The PDK used here is IHP SG13G2 with a modified .lib file: the timing, capacitance and power values were changed, while the .lef, .gds and wire RC files are unchanged. All results below are for the modified .lib, and differ from what the original PDK gives.

[src/rtl/stack_seq.sv]
// PUSH/POP sequencer: moves a 16-bit register pair through the stack a byte at a
// time, driving the regfile control ports and an 8-bit request/ack memory bus.
module stack_seq #(
  parameter int SP_IDX   = 3,
  parameter int MAX_WAIT = 255
) (
  input  logic        clock,
  input  logic        reset,
  input  logic        start,
  input  logic        op,
  input  logic [2:0]  rr,
  output logic        busy,
  output logic        done,
  output logic        err,
  output logic [4:0]  regfile_rn_in,
  output logic [4:0]  regfile_rn_out,
  output logic        regfile_we,
  output logic        regfile_change16,
  output logic        regfile_inc,
  output logic [7:0]  regfile_data_in,
  input  logic [15:0] regfile_data_out,
  output logic        mem_req,
  output logic        mem_we,
  output logic [15:0] mem_addr,
  output logic [7:0]  mem_wdata,
  input  logic [7:0]  mem_rdata,
  input  logic        mem_ack
);

  typedef enum logic [4:0] {
    IDLE,
    P_DEC1, P_ADDR1, P_DATA1, P_WR1,
    P_DEC2, P_ADDR2, P_DATA2, P_WR2,
    O_ADDR1, O_RD1, O_WR1, O_INC1,
    O_ADDR2, O_RD2, O_WR2, O_INC2,
    DONE, ABORT
  } state_t;

  localparam logic [4:0] SP_RN  = {2'b10, 3'(SP_IDX)};
  localparam logic [7:0] WAIT_MAX = 8'(MAX_WAIT);

  state_t      state, nxt;
  logic [15:0] addr_q;
  logic [7:0]  data_q;
  logic [7:0]  wait_cnt;
  logic [2:0]  rr_q;
  logic        rr_legal;
  logic        bus_state;
  logic        timeout;

  assign rr_legal  = (rr == 3'd0) || (rr == 3'd1) || (rr == 3'd2) || (rr == 3'd4);
  assign bus_state = (state == P_WR1) || (state == P_WR2) ||
                     (state == O_RD1) || (state == O_RD2);
  assign timeout   = (wait_cnt == WAIT_MAX);

  always_ff @(posedge clock) begin
    if (reset) begin
      state    <= IDLE;
      addr_q   <= '0;
      data_q   <= '0;
      wait_cnt <= '0;
      rr_q     <= '0;
    end else begin
      state <= nxt;
      if (state == IDLE && start) rr_q <= rr;
      if (state == P_ADDR1 || state == P_ADDR2 || state == O_ADDR1 || state == O_ADDR2)
        addr_q <= regfile_data_out;
      if (state == P_DATA1 || state == P_DATA2)
        data_q <= regfile_data_out[7:0];
      if ((state == O_RD1 || state == O_RD2) && mem_ack)
        data_q <= mem_rdata;
      // Non-bus states hold the counter at zero, so it is clear on entry to a bus state.
      if (bus_state && !mem_ack) wait_cnt <= wait_cnt + 8'd1;
      else                       wait_cnt <= '0;
    end
  end

  always_comb begin
    nxt              = state;
    busy             = (state != IDLE);
    done             = 1'b0;
    err              = 1'b0;
    regfile_rn_in    = '0;
    regfile_rn_out   = '0;
    regfile_we       = 1'b0;
    regfile_change16 = 1'b0;
    regfile_inc      = 1'b0;
    regfile_data_in  = '0;
    mem_req          = 1'b0;
    mem_we           = 1'b0;
    mem_addr         = '0;
    mem_wdata        = '0;
    case (state)
      IDLE: if (start) nxt = !rr_legal ? ABORT : (op ? O_ADDR1 : P_DEC1);
      P_DEC1, P_DEC2: begin
        regfile_we       = 1'b1;
        regfile_rn_in    = SP_RN;
        regfile_change16 = 1'b1;
        nxt = (state == P_DEC1) ? P_ADDR1 : P_ADDR2;
      end
      P_ADDR1: begin regfile_rn_out = SP_RN;          nxt = P_DATA1; end
      P_DATA1: begin regfile_rn_out = {2'b01, rr_q};  nxt = P_WR1;   end
      P_ADDR2: begin regfile_rn_out = SP_RN;          nxt = P_DATA2; end
      P_DATA2: begin regfile_rn_out = {2'b00, rr_q};  nxt = P_WR2;   end
      P_WR1, P_WR2: begin
        mem_req   = 1'b1;
        mem_we    = 1'b1;
        mem_addr  = addr_q;
        mem_wdata = data_q;
        if (mem_ack)      nxt = (state == P_WR1) ? P_DEC2 : DONE;
        else if (timeout) nxt = ABORT;
      end
      O_ADDR1: begin regfile_rn_out = SP_RN; nxt = O_RD1; end
      O_ADDR2: begin regfile_rn_out = SP_RN; nxt = O_RD2; end
      O_RD1, O_RD2: begin
        mem_req  = 1'b1;
        mem_addr = addr_q;
        if (mem_ack)      nxt = (state == O_RD1) ? O_WR1 : O_WR2;
        else if (timeout) nxt = ABORT;
      end
      // Pop fills the low byte first because it sits at the lower stack address.
      O_WR1: begin
        regfile_we      = 1'b1;
        regfile_rn_in   = {2'b00, rr_q};
        regfile_data_in = data_q;
        nxt = O_INC1;
      end
      O_WR2: begin
        regfile_we      = 1'b1;
        regfile_rn_in   = {2'b01, rr_q};
        regfile_data_in = data_q;
        nxt = O_INC2;
      end
      O_INC1, O_INC2: begin
        regfile_we       = 1'b1;
        regfile_rn_in    = SP_RN;
        regfile_change16 = 1'b1;
        regfile_inc      = 1'b1;
        nxt = (state == O_INC1) ? O_ADDR2 : DONE;
      end
      DONE:  begin done = 1'b1; nxt = IDLE; end
      ABORT: begin err  = 1'b1; nxt = IDLE; end
      default: nxt = IDLE;
    endcase
  end

endmodule

[config.mk]
export PLATFORM = ihp-sg13g2
export DESIGN_NAME = stack_seq
export DESIGN_NICKNAME = d
export VERILOG_FILES = /design/src/rtl/stack_seq.sv
export SDC_FILE = /design/constraint.sdc
export NUM_CORES = 1
export LEC_CHECK = 0
export BUFFER_PORTS_ARGS = -buffer_cell sg13g2_buf_2
export CAP_MARGIN = 25
export CORE_MARGIN = 35
export CORE_UTILIZATION = 53
export DETAILED_ROUTE_END_ITERATION = 16
export LIB_FILES = /design/modified/sg13g2_stdcell_typ_1p20V_25C.lib
export MAX_ROUTING_LAYER = Metal4
export PLACE_DENSITY_LB_ADDON = 0.2
export SLEW_MARGIN = 20
export SYNTH_ARGS = -nofsm -noshare
export SYNTH_HDL_FRONTEND = slang
export SYNTH_SLANG_ARGS = --single-unit
[constraint.sdc]
create_clock -name clock -period 2.2 [get_ports clock]
set_input_delay 0.11 -clock clock [delete_from_list [all_inputs] [get_ports clock]]
set_output_delay 0.11 -clock clock [all_outputs]
set_load 0.01 [all_outputs]
[ihp-sg13g2_excerpts/config.mk]
# Excerpt of ihp-sg13g2/config.mk
# The design's config.mk overrides what is set with ?=.
export DONT_USE_CELLS += \
sg13g2_lgcp_1 \
sg13g2_sighold \
sg13g2_slgcp_1 \
sg13g2_dfrbp_2
export CORE_MARGIN ?= 17.5
export PLACE_DENSITY ?= 0.65
export MIN_ROUTING_LAYER    ?= Metal2
export MAX_ROUTING_LAYER    ?= Metal5
[ihp-sg13g2_excerpts/tech.lef]
# Excerpt of ihp-sg13g2/lef/sg13g2_tech.lef
LAYER Metal1
  TYPE ROUTING ;
  DIRECTION HORIZONTAL ;
  PITCH 0.42 ;
  WIDTH 0.16 ;
END Metal1
LAYER Metal2
  TYPE ROUTING ;
  DIRECTION VERTICAL ;
  PITCH 0.48 ;
  WIDTH 0.20 ;
END Metal2
LAYER Metal3
  TYPE ROUTING ;
  DIRECTION HORIZONTAL ;
  PITCH 0.42 ;
  WIDTH 0.20 ;
END Metal3
LAYER Metal4
  TYPE ROUTING ;
  DIRECTION VERTICAL ;
  PITCH 0.48 ;
  WIDTH 0.20 ;
END Metal4
LAYER Metal5
  TYPE ROUTING ;
  DIRECTION HORIZONTAL ;
  PITCH 0.42 ;
  WIDTH 0.20 ;
END Metal5
# Excerpt of ihp-sg13g2/lef/sg13g2_stdcell.lef
SITE CoreSite
  CLASS CORE ;
  SIZE 0.48 BY 3.78 ;
END CoreSite
[ihp-sg13g2_excerpts/setRC.tcl]
# Excerpt of ihp-sg13g2/setRC.tcl
# Resistance in kohm and capacitance in pF, per um of wire. Final timing uses extracted values instead.
set_layer_rc -layer Metal2 -resistance 2.53519E-03 -capacitance 1.69121E-04
set_layer_rc -layer Metal3 -resistance 1.54329E-03 -capacitance 1.82832E-04
set_layer_rc -layer Metal4 -resistance 6.31424E-04 -capacitance 1.66454E-04
set_layer_rc -layer Metal5 -resistance 6.84051E-04 -capacitance 8.57431E-05
set_wire_rc -signal -resistance 2.07259E-03 -capacitance 1.73072E-04
set_wire_rc -clock -resistance 2.48603E-03 -capacitance 1.44812E-04
[ihp-sg13g2_excerpts/modified/cells.lib]
/* modified .lib: these are not the original PDK's values */
/* An excerpt, not the whole library; the values are the modified ones that the flow read. It holds,
   for a selection of cell families, the type with the most total area after synthesis of the first
   run. Some cells of the worst setup path after layout of the first run are included. Some of that
   path's arcs have their delay table, with only the index points near the path's slews and loads.
   Of an arc's conditions, only those that set its delay on the path are kept. Further tables are
   examples, with their first few index points only. Everything else is left out. */
/* /design/modified/sg13g2_stdcell_typ_1p20V_25C.lib (modified) */
library (sg13g2_stdcell_typ_1p20V_25C) {
  delay_model : table_lookup;
  capacitive_load_unit (1,pf);
  leakage_power_unit : "1pW";
  time_unit : "1ns";
  voltage_unit : "1V";
  input_threshold_pct_fall : 50;
  input_threshold_pct_rise : 50;
  nom_voltage : 1.2;
  output_threshold_pct_fall : 50;
  output_threshold_pct_rise : 50;
  slew_lower_threshold_pct_fall : 20;
  slew_lower_threshold_pct_rise : 20;
  slew_upper_threshold_pct_fall : 80;
  slew_upper_threshold_pct_rise : 80;
  power_lut_template (POWER_7x7ds1) {
    variable_1 : input_transition_time;
    variable_2 : total_output_net_capacitance;
  }
  lu_table_template (TIMING_DELAY_7x7ds1) {
    variable_1 : input_net_transition;
    variable_2 : total_output_net_capacitance;
  }
  power_lut_template (passive_POWER_7x1ds1) {
    variable_1 : input_transition_time;
  }
  cell (sg13g2_a21oi_1) {
    area : 9.072;
    cell_leakage_power : 90.4368;
    pin (Y) {
      direction : "output";
      function : "!((A1*A2)+B1)";
      max_capacitance : 0.3;
      timing () {
        related_pin : "A1";
        timing_sense : negative_unate;
        timing_type : combinational;
        cell_rise (TIMING_DELAY_7x7ds1) {
          index_1 ("0.0186, 0.0966, 0.174");
          index_2 ("0.001, 0.0234");
          values ( \
            "0.0670816, 0.255545", \
            "0.103886, 0.301962", \
            "0.124033, 0.340986" \
          );
        }
      }
    }
    pin (A1) {
      direction : "input";
      capacitance : 0.002381;
    }
    pin (A2) {
      direction : "input";
      capacitance : 0.0024091;
    }
    pin (B1) {
      direction : "input";
      capacitance : 0.00227385;
    }
  }
  cell (sg13g2_and2_1) {
    area : 9.072;
    cell_leakage_power : 82.566;
    pin (X) {
      direction : "output";
      function : "(A*B)";
      max_capacitance : 0.3;
      timing () {
        related_pin : "B";
        timing_sense : positive_unate;
        timing_type : combinational;
        cell_rise (TIMING_DELAY_7x7ds1) {
          index_1 ("0.0186, 0.0966, 0.174");
          index_2 ("0.001, 0.0234, 0.039");
          values ( \
            "0.118344, 0.233311, 0.306106", \
            "0.169976, 0.286261, 0.35915", \
            "0.205176, 0.323462, 0.396446" \
          );
        }
      }
      internal_power () {
        related_pin : "B";
        rise_power (POWER_7x7ds1) {
          index_1 ("0.0186, 0.0966, 0.174");
          index_2 ("0.001, 0.0234, 0.039");
          values ( \
            "0.00889983, 0.00935822, 0.00936089", \
            "0.00861905, 0.00902938, 0.0091391", \
            "0.0085679, 0.00890995, 0.00894954" \
          );
        }
      }
    }
    pin (A) {
      direction : "input";
      capacitance : 0.00244086;
    }
    pin (B) {
      direction : "input";
      capacitance : 0.00243468;
    }
  }
  cell (sg13g2_buf_2) {
    area : 9.072;
    cell_leakage_power : 108.927;
    pin (X) {
      direction : "output";
      function : "A";
      max_capacitance : 0.6;
      timing () {
        related_pin : "A";
        timing_sense : positive_unate;
        timing_type : combinational;
        cell_fall (TIMING_DELAY_7x7ds1) {
          index_1 ("0.0186, 0.0966, 0.174");
          index_2 ("0.001, 0.0468, 0.078");
          values ( \
            "0.0964554, 0.193657, 0.249175", \
            "0.153779, 0.253035, 0.308688", \
            "0.191468, 0.293733, 0.349627" \
          );
        }
      }
    }
    pin (A) {
      direction : "input";
      capacitance : 0.00222637;
    }
  }
  cell (sg13g2_dfrbpq_1) {
    area : 48.9888;
    cell_leakage_power : 393.097;
    pin (Q) {
      direction : "output";
      function : "IQ";
      max_capacitance : 0.3;
    }
    pin (CLK) {
      direction : "input";
      capacitance : 0.00227114;
      internal_power () {
        rise_power (passive_POWER_7x1ds1) {
          index_1 ("0.0186, 0.0966, 0.174");
          values ( \
            "0.0135876, 0.0131124, 0.0131449" \
          );
        }
      }
    }
    pin (D) {
      direction : "input";
      capacitance : 0.00116409;
    }
    pin (RESET_B) {
      direction : "input";
      capacitance : 0.00417106;
    }
    ff (IQ,IQN) {
      clear : "RESET_B'";
      clocked_on : "CLK";
      next_state : "D";
    }
  }
  cell (sg13g2_dfrbpq_2) {
    area : 50.8032;
    pin (Q) {
      direction : "output";
      function : "IQ";
      max_capacitance : 0.6;
      timing () {
        related_pin : "CLK";
        timing_sense : non_unate;
        timing_type : rising_edge;
        cell_fall (TIMING_DELAY_7x7ds1) {
          index_1 ("0.0186, 0.0966");
          index_2 ("0.001, 0.0468");
          values ( \
            "0.24519, 0.336878", \
            "0.300428, 0.392011" \
          );
        }
      }
    }
    pin (CLK) {
      direction : "input";
      capacitance : 0.00227883;
    }
    pin (D) {
      direction : "input";
      capacitance : 0.00116709;
    }
    pin (RESET_B) {
      direction : "input";
      capacitance : 0.00420719;
    }
    ff (IQ,IQN) {
      clear : "RESET_B'";
      clocked_on : "CLK";
      next_state : "D";
    }
  }
  cell (sg13g2_inv_1) {
    area : 5.4432;
    cell_leakage_power : 25.2013;
    pin (Y) {
      direction : "output";
      function : "!(A)";
      max_capacitance : 0.3;
      timing () {
        related_pin : "A";
        timing_sense : negative_unate;
        timing_type : combinational;
        cell_rise (TIMING_DELAY_7x7ds1) {
          index_1 ("0.0186, 0.0966, 0.174");
          index_2 ("0.001, 0.0234, 0.039");
          values ( \
            "0.0205647, 0.0848969, 0.128137", \
            "0.0398334, 0.127379, 0.172342", \
            "0.0494593, 0.16103, 0.211237" \
          );
        }
      }
    }
    pin (A) {
      direction : "input";
      capacitance : 0.00301082;
    }
  }
  cell (sg13g2_mux2_1) {
    area : 18.144;
    cell_leakage_power : 187.218;
    pin (X) {
      direction : "output";
      function : "(!S*A0)+(S*A1)";
      max_capacitance : 0.3;
      timing () {
        related_pin : "A0";
        timing_sense : positive_unate;
        timing_type : combinational;
        cell_rise (TIMING_DELAY_7x7ds1) {
          index_1 ("0.0186, 0.0966, 0.174");
          index_2 ("0.001, 0.0234");
          values ( \
            "0.0800954, 0.151691", \
            "0.1161, 0.188033", \
            "0.1406, 0.213439" \
          );
        }
      }
    }
    pin (A0) {
      direction : "input";
      capacitance : 0.00208541;
    }
    pin (A1) {
      direction : "input";
      capacitance : 0.00216346;
    }
    pin (S) {
      direction : "input";
      capacitance : 0.00378773;
    }
  }
  cell (sg13g2_nand2_1) {
    area : 7.2576;
    cell_leakage_power : 34.1232;
    pin (Y) {
      direction : "output";
      function : "!(A*B)";
      max_capacitance : 0.3;
      timing () {
        related_pin : "A";
        timing_sense : negative_unate;
        timing_type : combinational;
        cell_rise (TIMING_DELAY_7x7ds1) {
          index_1 ("0.0186, 0.0966, 0.174");
          index_2 ("0.001, 0.0234");
          values ( \
            "0.0263529, 0.100758", \
            "0.0506985, 0.150235", \
            "0.062848, 0.189437" \
          );
        }
      }
      internal_power () {
        related_pin : "B";
        rise_power (POWER_7x7ds1) {
          index_1 ("0.0186, 0.0966");
          index_2 ("0.001, 0.0234, 0.039");
          values ( \
            "0.00164961, 0.00177438, 0.00175351", \
            "0.0015206, 0.00165926, 0.00166365" \
          );
        }
      }
    }
    pin (A) {
      direction : "input";
      capacitance : 0.00282821;
    }
    pin (B) {
      direction : "input";
      capacitance : 0.00291856;
    }
  }
  cell (sg13g2_nor2_1) {
    area : 7.2576;
    cell_leakage_power : 42.291;
    pin (Y) {
      direction : "output";
      function : "!(A+B)";
      max_capacitance : 0.3;
    }
    pin (A) {
      direction : "input";
      capacitance : 0.00237173;
    }
    pin (B) {
      direction : "input";
      capacitance : 0.00227687;
    }
  }
  cell (sg13g2_nor4_2) {
    area : 21.7728;
    pin (Y) {
      direction : "output";
      function : "!(A+B+C+D)";
      max_capacitance : 0.6;
      timing () {
        related_pin : "B";
        timing_sense : negative_unate;
        timing_type : combinational;
        cell_rise (TIMING_DELAY_7x7ds1) {
          index_1 ("0.0186, 0.0966");
          index_2 ("0.001, 0.0468");
          values ( \
            "0.156411, 0.560377", \
            "0.193705, 0.599625" \
          );
        }
      }
    }
    pin (A) {
      direction : "input";
      capacitance : 0.00449193;
    }
    pin (B) {
      direction : "input";
      capacitance : 0.00445938;
    }
    pin (C) {
      direction : "input";
      capacitance : 0.00442421;
    }
    pin (D) {
      direction : "input";
      capacitance : 0.0043165;
    }
  }
  cell (sg13g2_o21ai_1) {
    area : 9.072;
    cell_leakage_power : 84.8488;
    pin (Y) {
      direction : "output";
      function : "!((A1+A2)*B1)";
      max_capacitance : 0.3;
      timing () {
        related_pin : "A1";
        timing_sense : negative_unate;
        timing_type : combinational;
        cell_rise (TIMING_DELAY_7x7ds1) {
          index_1 ("0.0186, 0.0966");
          index_2 ("0.001, 0.0234");
          values ( \
            "0.0949149, 0.31755", \
            "0.135395, 0.363565" \
          );
        }
      }
    }
    pin (A1) {
      direction : "input";
      capacitance : 0.00320297;
    }
    pin (A2) {
      direction : "input";
      capacitance : 0.00317357;
    }
    pin (B1) {
      direction : "input";
      capacitance : 0.00304915;
    }
  }
  cell (sg13g2_or2_1) {
    area : 9.072;
    cell_leakage_power : 59.7454;
    pin (X) {
      direction : "output";
      function : "(A+B)";
      max_capacitance : 0.3;
      timing () {
        related_pin : "A";
        timing_sense : positive_unate;
        timing_type : combinational;
        cell_rise (TIMING_DELAY_7x7ds1) {
          index_1 ("0.0186, 0.0966");
          index_2 ("0.001, 0.0234");
          values ( \
            "0.0597487, 0.129681", \
            "0.0991422, 0.16963" \
          );
        }
      }
    }
    pin (A) {
      direction : "input";
      capacitance : 0.00190094;
    }
    pin (B) {
      direction : "input";
      capacitance : 0.00176878;
    }
  }
  cell (sg13g2_tiehi) {
    area : 7.2576;
    cell_leakage_power : 31.3557;
    pin (L_HI) {
      direction : "output";
      function : "1";
    }
  }
  cell (sg13g2_xnor2_1) {
    area : 14.5152;
    pin (Y) {
      direction : "output";
      function : "!(A^B)";
      max_capacitance : 0.3;
      timing () {
        related_pin : "B";
        timing_sense : positive_unate;
        timing_type : combinational;
        when : "A";
        cell_fall (TIMING_DELAY_7x7ds1) {
          index_1 ("0.0186, 0.0966");
          index_2 ("0.001, 0.0234, 0.039");
          values ( \
            "0.0892055, 0.202356, 0.281247", \
            "0.128908, 0.24505, 0.324214" \
          );
        }
      }
    }
    pin (A) {
      direction : "input";
      capacitance : 0.00567801;
    }
    pin (B) {
      direction : "input";
      capacitance : 0.00513919;
    }
  }
  cell (sg13g2_xor2_1) {
    area : 14.5152;
    cell_leakage_power : 153.398;
    pin (X) {
      direction : "output";
      function : "(A^B)";
      max_capacitance : 0.3;
    }
    pin (A) {
      direction : "input";
      capacitance : 0.00580272;
    }
    pin (B) {
      direction : "input";
      capacitance : 0.00518697;
    }
  }
}
Results with the modified .lib:
# ---- Yosys cells after proc, flatten, opt, wreduce, memory -nomap -nowiden
# Cells that the tools add are included.
dict set report word_totals {
  elab_cells 84
  input_bits 32
  reg_bits 40
  memories 0
  output_inout_bits 50
  latchBits 0
  rom_bits 0
  mem_bits_rw 0
}
dict set report op_classes {
  n_reduce_logical 29
  addsub 1
  n_div 0
  n_bitwise 1
  magnitude_cmp 0
  eq_ne 23
  mul 0
  n_shift 0
  mux 25
}
# operator count
set ops {}
lappend ops {{case mux 5 bit (13 select lines)} 1}
lappend ops {{equality test 5 x 4 -> 1 bit, second input constant} 8}
lappend ops {{two-way mux 5 bit} 7}
lappend ops {{two-way mux 8 bit} 4}
lappend ops {{case mux 5 bit (3 select lines)} 2}
lappend ops {{equality test 5 x 3 -> 1 bit, second input constant} 4}
lappend ops {{two-way mux 16 bit} 1}
lappend ops {{equality test 5 bit, second input constant} 3}
lappend ops {{OR reduction 2 bit} 6}
lappend ops {{OR reduction 4 bit} 3}
lappend ops {{logical OR 1 bit} 11}
lappend ops {{equality test 5 x 2 -> 1 bit, second input constant} 2}
lappend ops {{adder 8 x 1 -> 8 bit, second input constant} 1}
lappend ops {{equality test 8 bit, second input constant} 1}
lappend ops {{two-way mux 1 bit} 7}
lappend ops {{two-way mux 3 bit} 2}
lappend ops {{OR reduction 6 bit} 1}
lappend ops {{equality test 5 x 1 -> 1 bit, second input constant} 1}
lappend ops {{logical NOT 5 bit} 1}
lappend ops {{nonzero test 5 bit} 1}
lappend ops {{two-way mux 4 bit} 1}
lappend ops {{equality test 3 x 1 -> 1 bit, second input constant} 1}
lappend ops {{equality test 3 x 2 -> 1 bit, second input constant} 1}
lappend ops {{equality test 3 bit, second input constant} 1}
lappend ops {{6 further kinds} 8}

# ---- Logic depth before layout (Yosys ltp)
# Gate-level depths: netlist of the first run.
dict set report depth {
  ltp_word 7
  depth_mapped 9
  depth_no_buf 6
}

# ---- Worst setup path after synthesis of the first run
# OpenSTA, ideal clock, no wires.
dict set report synth_timing {
  path_type {reg-to-reg}
  start {register wait_cnt[0]}
  end {register state[3]}
  path_stages_with_launch 6
  slack_ps 587
  setup_ps 206
  period_less_slack_ps 1613
  arrival_time_ps 1408
  n_path_buf 0
  required_time_ps 1994
  cell_sequence {dfrbpq_1 and4_2 and4_1 nand3_1 a221oi_1 nor2_1}
}
dict set report synth_between {
  elab_chain_len 4
  elab_cells_between_ends 5
  cone_classes {eq/ne: 1; mux: 4}
}
# item line_no
set synth_rtl {}
lappend synth_rtl {{from (decl)} 45} ;# logic [7:0] wait_cnt;
lappend synth_rtl {{from (signal assigned)} 73} ;# if (bus_state && !mem_ack) wait_cnt <= wait_cnt + 8'd1;
lappend synth_rtl {{equality test 8 bit (*)} 54} ;# assign timeout = (wait_cnt == WAIT_MAX);
lappend synth_rtl {{two-way mux 5 bit (*)} --}
lappend synth_rtl {{two-way mux 5 bit, on equally long branches} --}
lappend synth_rtl {{case mux 5 bit (13 select lines) (*)} --}
lappend synth_rtl {{to (signal assigned)} 64} ;# state <= nxt;
lappend synth_rtl {{to (decl)} 42} ;# state_t state, nxt;
# Every way passes the cells marked *; elsewhere a longest branch is shown, timed or not.
# A chain may end at the register's enable or synchronous reset.

# ---- Worst setup path after layout of the first run
dict set report layout_timing {
  start {register state[3]}
  end {output mem_wdata[1]}
}
dict set report layout_between {
  elab_chain_len 3
  elab_cells_between_ends 4
  cone_classes {eq/ne: 2; mux: 1; reduce/logical: 1}
}
# item line_no
set layout_rtl {}
lappend layout_rtl {{equality test 5 x 4 -> 1 bit or equality test 5 x 3 -> 1 bit (tied branches)} 93} ;# case (state)
lappend layout_rtl {{OR reduction 2 bit (*)} 93}
lappend layout_rtl {{two-way mux 8 bit (*)} 93}
lappend layout_rtl {{to (decl)} 25} ;# output logic [7:0] mem_wdata,
# Marks and branches as above.

# ---- Cells and area after synthesis of the first run, for the excerpt's cell types
# lib_cell count area_um2
set synth_cells_by_type {}
lappend synth_cells_by_type {dfrbpq_1 40 1959.6}
lappend synth_cells_by_type {and2_1 41 372.0}
lappend synth_cells_by_type {nand2_1 41 297.6}
lappend synth_cells_by_type {a21oi_1 27 244.9}
lappend synth_cells_by_type {nor2_1 28 203.2}
lappend synth_cells_by_type {mux2_1 10 181.4}
lappend synth_cells_by_type {xor2_1 6 87.1}
lappend synth_cells_by_type {buf_2 8 72.6}
lappend synth_cells_by_type {xnor2_1 5 72.6}
lappend synth_cells_by_type {o21ai_1 5 45.4}
lappend synth_cells_by_type {or2_1 3 27.2}
lappend synth_cells_by_type {inv_1 4 21.8}
lappend synth_cells_by_type {nor4_2 1 21.8}
lappend synth_cells_by_type {tiehi 1 7.3}
lappend synth_cells_by_type {{other types (21)} 67 749.2}
lappend synth_cells_by_type {{all cells} 287 4363.4}

# ---- Cell delays on the worst setup path of the routed design of the first run
# With extracted wires. A load is pins plus wire; the timer also models wire resistance, so a delay can differ from the table's value at that load.
dict set report layout_path_start {
  path_type {reg-to-output}
  launch_clock_arrival_ns 0.3609
}
# lib_cell pins edges input_wire_delay_ns input_slew_ns fanout load_cap_pF arc_delay_ns
set layout_path_arcs {}
lappend layout_path_arcs {dfrbpq_2 CLK->Q rise->fall 0.0000 0.0663 7 0.0234 0.3236}
lappend layout_path_arcs {buf_2 A->X fall->fall 0.0003 0.0710 3 0.0192 0.1741}
lappend layout_path_arcs {xnor2_1 B->Y fall->fall 0.0002 0.0669 1 0.0058 0.1386}
lappend layout_path_arcs {nor4_2 B->Y fall->rise 0.0000 0.0719 3 0.0185 0.3364}
lappend layout_path_arcs {buf_8 A->X rise->rise 0.0003 0.3095 8 0.0358 0.2592}
lappend layout_path_arcs {and2_1 B->X rise->rise 0.0006 0.0679 1 0.0031 0.1619}
lappend layout_path_arcs {buf_2 A->X rise->rise 0.0000 0.0479 1 0.0188 0.1540}
dict set report layout_path_end {
  arrival_time_ns 1.9105
  required_time_ns 2.0900
  slack_ns 0.1795
}

Results with the modified .lib:
==> summary.txt, run 1 <==
Floorplan
  – Starting Density: 0.5562
  – IO Count: 82
  – Core area: 0.007845 sq mm
  – Die width: 160.7 um
  – Die area: 0.02584 sq mm
  – Row cnt: 23
  – Die H: 160.7 um
  – Tapcell Cnt: 0

Clock network
  – Worst-Skew Late Latency: 0.36 ns
  – CTS tree: done
  – Total CTS buffers: 9
  – Clock transition at the registers of the reported paths: 0.07 ns
  – CTS sink count: 40
  – Clk buf depth: 2
  – Clock Tree Root: buf_4
  – H-tree depth: 3

STA
  – Worst Clk Skew: 0.006919 ns
  – Worst rel slew slack: 0.8264
  – Pins over their fanout limit: 0
  – Setup Viol. Count Final: 0
  – Unrepaired setup endpoints after global routing: false
  – Worst-margin pin slew: 0.4353 ns
  – Hold Violations, Final: 0
  – Worst Slack Setup Final: 0.1795 ns
  – Final min period: 2.021 ns
  – Final Slew Violations: 0
  – Tcrit/Tclk final: 0.9184
  – TNS Setup: 0 ns
  – Max Freq: 494.9 MHz
  – Final Hold Slack: 0.01842 ns

Worst setup path
  – Critical Path Start: state[3]
  – Critical path launch point type: flop
  – Critical Path RT: 2.09 ns
  – Setup CP Type: flop to output pin
  – CP peak stage delay: 0.34 ns
  – CP endpoint: mem_wdata[1]
  – Crit-path slowest cell: nor4_2
  – Reg-to-reg setup timing slack: 0.31 ns
  – Family with the most delay on the worst path: buffers and inverters
  – Worst r2r dst: state[0]
  – Reg2Reg Depth: 6
  – Crit. End Element: output pin
  – Crit path cell chain: buf_2 > xnor2_1 > nor4_2 > buf_8 > and2_1 > buf_2
  – Crit path buffers/inverters: 3
  – R2R Path Start: state[3]
  – Worst path most repeated cell: buf_2
  – Worst Path Max Fanout: 8
  – Levels on crit path: 6
  – Worst EP arrival: 1.91 ns

Pwr
  – PD cells: 456.5 mW/mm^2
  – Net load switching power: 0.6410 mW
  – Switching share of power: 0.2453
  – Logic pwr share: 0.316
  – Sequential Power Share: 0.567
  – Int Pwr: 1.972 mW
  – Peak VDD IR: 6.182 mV
  – P_leak: 96.40 nW
  – Clock Power Share: 0.118

Synth
  – Register area share after synthesis: 0.4491
  – Mapped Avg Cell Area: 15.20 sq um
  – Mapped Cells: 287
  – Synthesized area: 0.004364 sq mm
  – Distinct cells, synth: 35
  – Yosys reg bits: 40
  – Syn. warnings: 1

Finish
  – Layout Utilization: 0.7296
  – Syn-to-layout area delta: 31.18%
  – Antenna Cells: 0
  – Post-Layout Cell Count: 434
  – Layout cell share with drive strength beyond 1: 0.2719
  – Nets: 468

Min path
  – HP Start: regfile_data_out[3]
  – HP Class: input port to flop

Placed design
  – Dpl ws: 0.1929 ns
  – Post-Place Cells: 411
  – DP Wirelength: 9.333 mm
  – Port Buffers: 81
  – Global placer's final weighted congestion: 0.6949

Global route
  – Tot GR Track Use: 0.07963
  – Vias in the first global route: 2429
  – Gr ovfl total: 0
  – Initial antenna violation count: 0
  – Pin count of the biggest net entering global routing: 9
  – Global-route wire length before repair: 16.78 mm

Drt
  – Routed wl Metal3: 5.326 mm
  – Routed WL per cell: 26.18 um
  – Via Count: 2381
  – DR iter-0 viols: 120
  – Post-route ant nets: 0
  – DRC Markers: 0
  – Router iterations before antenna repair: 4
  – Metal4 Wirelength: 316 um
  – Final wirelength: 11.36 mm
  – Drt via density: 5.486
  – Wire length on Metal2: 5.719 mm

Outcome
  – Status: finished clean

Run
  – MaxCap Viol Count: 0
## cell families (layout without fill, tap and decap cells)
logic type | Yosys count | count (layout) | share of synthesized area
XOR/XNOR | 11 | 11 | 0.03659
AND/OR/NAND/NOR | 155 | 155 | 0.3094
multiplexers | 10 | 10 | 0.04158
AO/OA/AOI/OAI | 46 | 46 | 0.1068
flip-flops | 40 | 40 | 0.4491
buffers and inverters | 24 | 132 | 0.05489
other | 1 | 40 | 0.001663
## timing repair
action,in CTS,in global routing
setup buffers,0,5
pin swaps,0,2
endpoints found under the hold margin,9,0
gates cloned,0,0
setup endpoints to repair,23,37
hold buffers,9,0
resized for setup,8,13
## worst register-to-register path: cells and delay by family (launching register included)
kind | cells | stage delay, ns
flip-flops | 1 | 0.32
AO/OA/AOI/OAI | 1 | 0.40
AND/OR/NAND/NOR | 3 | 0.55
buffers and inverters | 2 | 0.41
## registers in the layout, indices dropped and copies added (netlist names)
signal    cells
addr_q       16
data_q        8
rr_q          3
state         5
wait_cnt      8
## worst min-delay path by stage
stage                 endpoint  slack, ns  cells past startpoint
global route         addr_q[3]      0.004                      3
floorplan            addr_q[0]       0.26                      2
global placement    addr_q[13]       0.36                      3
finish               addr_q[3]       0.02                      3
CTS                  addr_q[3]     0.0002                      3
detailed placement  addr_q[12]       0.37                      3
## cell type report
class / count / area, sq um
timing repair buffer: 118 / 1136
sequential: 40 / 1965
multi-input combinational: 222 / 2170
inverter: 5 / 32.66
clock buffer: 9 / 130.6
tie: 40 / 290.3
fill: 381 / 2121
## metal layers
metal / global-route usage / part of all wire
Metal2: 0.1355 / 0.50
Metal3: 0.09846 / 0.47
Metal4: 0 / 0.028
Metal5: - / 0
## metrics by stage
stage	total power [mW]	instance area, sq um
after CTS	2.563	5637
after global routing	2.730	5724
after detailed placement	2.241	5343
after global placement	2.218	5343
final	2.613	5724
after floorplan	2.003	4647
## layout by cell type (no fill, tap or decap), drive strengths merged, types with 2 or more instances in the layout
cell type / netlist / final
buf: 19 / 118
xnor2: 5 / 5
dlygate4sd3: 0 / 9
nor3: 11 / 11
and4: 2 / 2
tiehi: 1 / 40
nand2: 42 / 42
xor2: 6 / 6
a21o: 5 / 5
nand2b: 5 / 5
and2: 41 / 41
a21oi: 27 / 27
dfrbpq: 40 / 40
nand4: 3 / 3
or2: 3 / 3
nor2b: 6 / 6
o21ai: 5 / 5
inv: 5 / 5
or3: 2 / 2
mux2: 10 / 10
a22oi: 5 / 5
nand3: 7 / 7
a221oi: 4 / 4
nor2: 30 / 30
## power groups by stage
| stage | clock network, mW | logic [mW] | registers [mW] |
|---|---|---|---|
| final | 0.307 | 0.826 | 1.48 |
| after floorplan | 0 | 0.537 | 1.47 |
| after detailed placement | 0 | 0.743 | 1.50 |
| after CTS | 0.321 | 0.769 | 1.47 |
| after global routing | 0.345 | 0.897 | 1.49 |
| after global placement | 0 | 0.725 | 1.49 |
## cells in the mapped netlist, drive strengths merged
cell type  number  area [sq um]
dfrbpq         40          1960
nand3           7         63.50
nand4           3         32.66
nor3           11         114.3
or2             3         27.22
tiehi           1         7.258
a221oi          4         58.06
nand3b          1         12.70
nand2b          5         45.36
xnor2           5         72.58
or3             2         25.40
nor2b           6         58.06
nor4            1         21.77
a21o            5         63.50
inv             5         32.66
a22oi           5         54.24
and4            2         30.84
nand2          42         308.4
nor2           30         225.0
a21oi          27         244.9
mux2           10         181.4
buf            19         206.8
xor2            6         87.09
and3            1         12.70
and2           41         372.0
o21ai           5         45.36
Power figures use the tool's default switching activity.
==> run 2: changes to the inputs <==
--- a/config.mk
+++ b/config.mk
@@ -7,6 +7,7 @@
 export LEC_CHECK = 0
 export BUFFER_PORTS_ARGS = -buffer_cell sg13g2_buf_2
 export CAP_MARGIN = 25
+export CORE_ASPECT_RATIO = 0.7
 export CORE_MARGIN = 35
 export CORE_UTILIZATION = 53
 export DETAILED_ROUTE_END_ITERATION = 16
Results with the modified .lib:
==> run 2 against run 1 <==
  * Clock power is 4% higher
  * Core utilization is 3.1 points higher
  * Sequential power hardly changed
  * Count of clock-buffer cells in the layout stayed put
  * Sequential cell count stayed put
  * Setup slack worse by 0.079 ns
  * Combinational power is 4.4% higher
  * Hold slack worse by 0.0020 ns
  * Clock skew is 0.0051 ns higher
  * Global-route usage is 0.31 points higher
  * Sequential share of layout area is 0.99 points lower
  * Register-to-register slack hardly changed
==> summary.txt, run 2 (synthesis results as in run 1) <==
Worst setup path
  – Critical Path Start: state[3] (unchanged)
  – Crit. End Element: output pin (unchanged)
  – R2R Path Start: state[3] (unchanged)
  – Setup CP Type: flop to output pin (unchanged)
  – Crit path cell chain: buf_2 > xor2_1 > and2_2 > buf_8 > and2_1 > buf_2 (was buf_2 > xnor2_1 > nor4_2 > buf_8 > and2_1 > buf_2)
  – Reg2Reg Depth: 6 (unchanged)
  – CP peak stage delay: 0.36 ns (was 0.34 ns)
  – Reg-to-reg setup timing slack: 0.30 ns (was 0.31 ns)
  – Critical path launch point type: flop (unchanged)
  – Critical Path RT: 2.09 ns (about the same)
  – Crit path buffers/inverters: 3 (unchanged)
  – Worst Path Max Fanout: 8 (unchanged)
  – Worst EP arrival: 1.99 ns (was 1.91 ns)
  – Family with the most delay on the worst path: buffers and inverters (unchanged)
  – Worst path most repeated cell: buf_2 (unchanged)
  – Crit-path slowest cell: dfrbpq_2 (was nor4_2)
  – Worst r2r dst: state[0] (unchanged)
  – CP endpoint: mem_addr[14] (was mem_wdata[1])
  – Levels on crit path: 6 (unchanged)

Global route
  – Pin count of the biggest net entering global routing: 9 (unchanged)
  – Gr ovfl total: 0 (unchanged)
  – GRT Metal4 Usage: 0.002827 (was 0)
  – Initial antenna violation count: 0 (unchanged)
  – Metal2 Use GR: 0.1388 (was 0.1355)
  – Vias in the first global route: 2551 (was 2429)
  – Tot GR Track Use: 0.08275 (was 0.07963)
  – Gr busiest metal: Metal2 (unchanged)
  – Grt Metal3 use: 0.1020 (was 0.09846)
  – Global-route wire length before repair: 17.38 mm (was 16.78 mm)

Pwr
  – Logic pwr share: 0.324 (was 0.316)
  – Sequential Power Share: 0.557 (was 0.567)
  – PD cells: 451.3 mW/mm^2 (was 456.5 mW/mm^2)
  – Clock Power Share: 0.119 (was 0.118)
  – Switching share of power: 0.2465 (was 0.2453)
  – Overall Power: 2.663 mW (was 2.613 mW)
  – Net load switching power: 0.6564 mW (was 0.6410 mW)
  – Int Pwr: 2.006 mW (was 1.972 mW)
  – P_leak: 88.99 nW (was 96.40 nW)
  – Peak VDD IR: 4.660 mV (was 6.182 mV)

Min path
  – HP Class: input port to flop (unchanged)

Clock network
  – CTS tree: done (unchanged)
  – Clock transition at the registers of the reported paths: 0.07 ns (about the same)
  – Total CTS buffers: 9 (unchanged)
  – H-tree depth: 3 (unchanged)
  – Clock Tree Root: buf_4 (unchanged)
  – Clk buf depth: 2 (unchanged)
  – CTS sink count: 40 (unchanged)
  – Worst-Skew Late Latency: 0.39 ns (was 0.36 ns)

STA
  – Final min period: 2.099 ns (was 2.021 ns)
  – Worst rel slew slack: 0.8540 (was 0.8264)
  – Final Slew Violations: 0 (unchanged)
  – Max Freq: 476.3 MHz (was 494.9 MHz)
  – Unrepaired setup endpoints after global routing: true (was false)
  – Hold Violations, Final: 0 (unchanged)
  – Worst-margin pin slew: 0.3660 ns (was 0.4353 ns)
  – Worst Clk Skew: 0.01201 ns (was 0.006919 ns)
  – Setup Viol. Count Final: 0 (unchanged)
  – Pins over their fanout limit: 0 (unchanged)
  – Tcrit/Tclk final: 0.9543 (was 0.9184)
  – TNS Setup: 0 ns (unchanged)

Drt
  – Router iterations before antenna repair: 4 (unchanged)
  – Metal4 Wirelength: 407 um (was 316 um)
  – Via Count: 2457 (was 2381)
  – DRC Markers: 0 (unchanged)
  – DR iter-0 viols: 128 (was 120)
  – Routed WL per cell: 27.19 um (was 26.18 um)
  – Final wirelength: 12.13 mm (was 11.36 mm)
  – Wire length on Metal2: 6.110 mm (was 5.719 mm)
  – Routed wl Metal3: 5.608 mm (was 5.326 mm)
  – Drt via density: 5.509 (was 5.486)
  – Post-route ant nets: 0 (unchanged)

Floorplan
  – Core area: 0.007757 sq mm (was 0.007845 sq mm)
  – Die width: 178.5 um (was 160.7 um)
  – Tapcell Cnt: 0 (unchanged)
  – Row cnt: 19 (was 23)
  – Die H: 145.9 um (was 160.7 um)
  – IO Count: 82 (unchanged)
  – Die area: 0.02604 sq mm (was 0.02584 sq mm)
  – Starting Density: 0.5626 (was 0.5562)

Finish
  – Syn-to-layout area delta: 35.22% (was 31.18%)
  – Commonest non-fill, non-tap cell in the layout: buf_2 (unchanged)
  – Layout cell share with drive strength beyond 1: 0.2623 (was 0.2719)
  – Antenna Cells: 0 (unchanged)
  – Biggest regs: addr_q (16), data_q (8), wait_cnt (8) (unchanged)
  – Post-Layout Cell Count: 446 (was 434)
  – Design area: 0.005900 sq mm (was 0.005724 sq mm)
  – Most frequent cells in the layout: 88 x buf_2, 41 x nand2_1, 40 x and2_1, 40 x tiehi, 36 x dfrbpq_1 (was 91 x buf_2, 41 x nand2_1, 40 x and2_1, 40 x tiehi, 37 x dfrbpq_1)
  – Layout Utilization: 0.7607 (was 0.7296)
  – Nets: 480 (was 468)
  – Top reg by flops: addr_q (unchanged)
  – Largest register FFs: 16 (unchanged)

Outcome
  – Status: finished clean (unchanged)

Run
  – MaxCap Viol Count: 0 (unchanged)

Placed design
  – DP Wirelength: 9.538 mm (was 9.333 mm)
  – Global placer's final weighted congestion: 0.6963 (was 0.6949)
  – Port Buffers: 81 (unchanged)
  – Dpl cell area: 0.005365 sq mm (was 0.005343 sq mm)
  – Post-Place Cells: 414 (was 411)
run 2: cell count changes in the layout (fill, tap and decap cells not counted):
cell           delta
or2_1             +1
nor2b_1           -1
buf_2             -3
nand2b_2          -1
or2_2             -1
nor2b_2           +1
buf_8             +1
dfrbpq_1          -1
dfrbpq_2          +1
nand2b_1          +1
buf_4             +1
dlygate4sd3_1     +8
buf_1             +5
run 2: worst min-delay path by stage:
| stage | from | end | slack, ns | cells after the start |
|---|---|---|---|---|
| 6_report | regfile_data_out[11] | addr_q[11] | 0.02 | 3 |
| 3_5_place_dp | regfile_data_out[8] | addr_q[8] | 0.38 | 3 |
| 4_1_cts | reset | addr_q[1] | 0.005 | 2 |
| 3_3_place_gp | regfile_data_out[10] | addr_q[10] | 0.37 | 3 |
| 5_1_grt | mem_rdata[3] | data_q[3] | 0.001 | 3 |
| 2_1_floorplan | regfile_data_out[0] | addr_q[0] | 0.26 | 2 |
run 2: per-layer routing:
metal / share of wire / vias to the layer above
Metal1: - / 1262
Metal2: 0.50 / 1128
Metal3: 0.46 / 67
Metal4: 0.034 / 0
Metal5: 0 / -
run 2: area by class of cell:
cell class                      instances  area (sq um)
Multi-Input combinational cell        222          2166
Timing Repair Buffer                  130          1314
Sequential cell                        40          1967
Inverter                                5         32.66
Tie cell                               40         290.3
Clock buffer                            9         130.6
Fill cell                             368          1856
run 2: worst register-to-register path, delay by kind of cell (launching register included):
| family | cells | stage delay (ns) |
|---|---|---|
| buf+inv | 2 | 0.44 |
| flops | 1 | 0.34 |
| simple gates | 3 | 0.52 |
| compound gates | 1 | 0.40 |
run 2: through the flow:
stage | setup WS (ns) | hold WS, ns
after detailed placement | 0.3119 | 0.3798
after CTS | 0.003519 | 0.004791
final | 0.1005 | 0.01645
after global placement | 0.3096 | 0.3700
after global routing | -0.03914 | 0.001175
after floorplan | 0.5866 | 0.2582
run 2: what timing repair did:
action                     in CTS  in global routing
resized for setup               7                 12
hold buffers                   16                  1
hold endpoints to repair       16                  4
setup buffers                   2                  4
pin swaps                       1                  2
setup endpoints to repair      24                 36
run 2: power groups by stage:
stage               clock network [mW]  registers, mW  logic, mW
floorplan                            0           1.47      0.537
finish                           0.318           1.48      0.862
global placement                     0           1.50      0.728
CTS                              0.319           1.48      0.786
global route                     0.348           1.49      0.946
detailed placement                   0           1.50      0.741
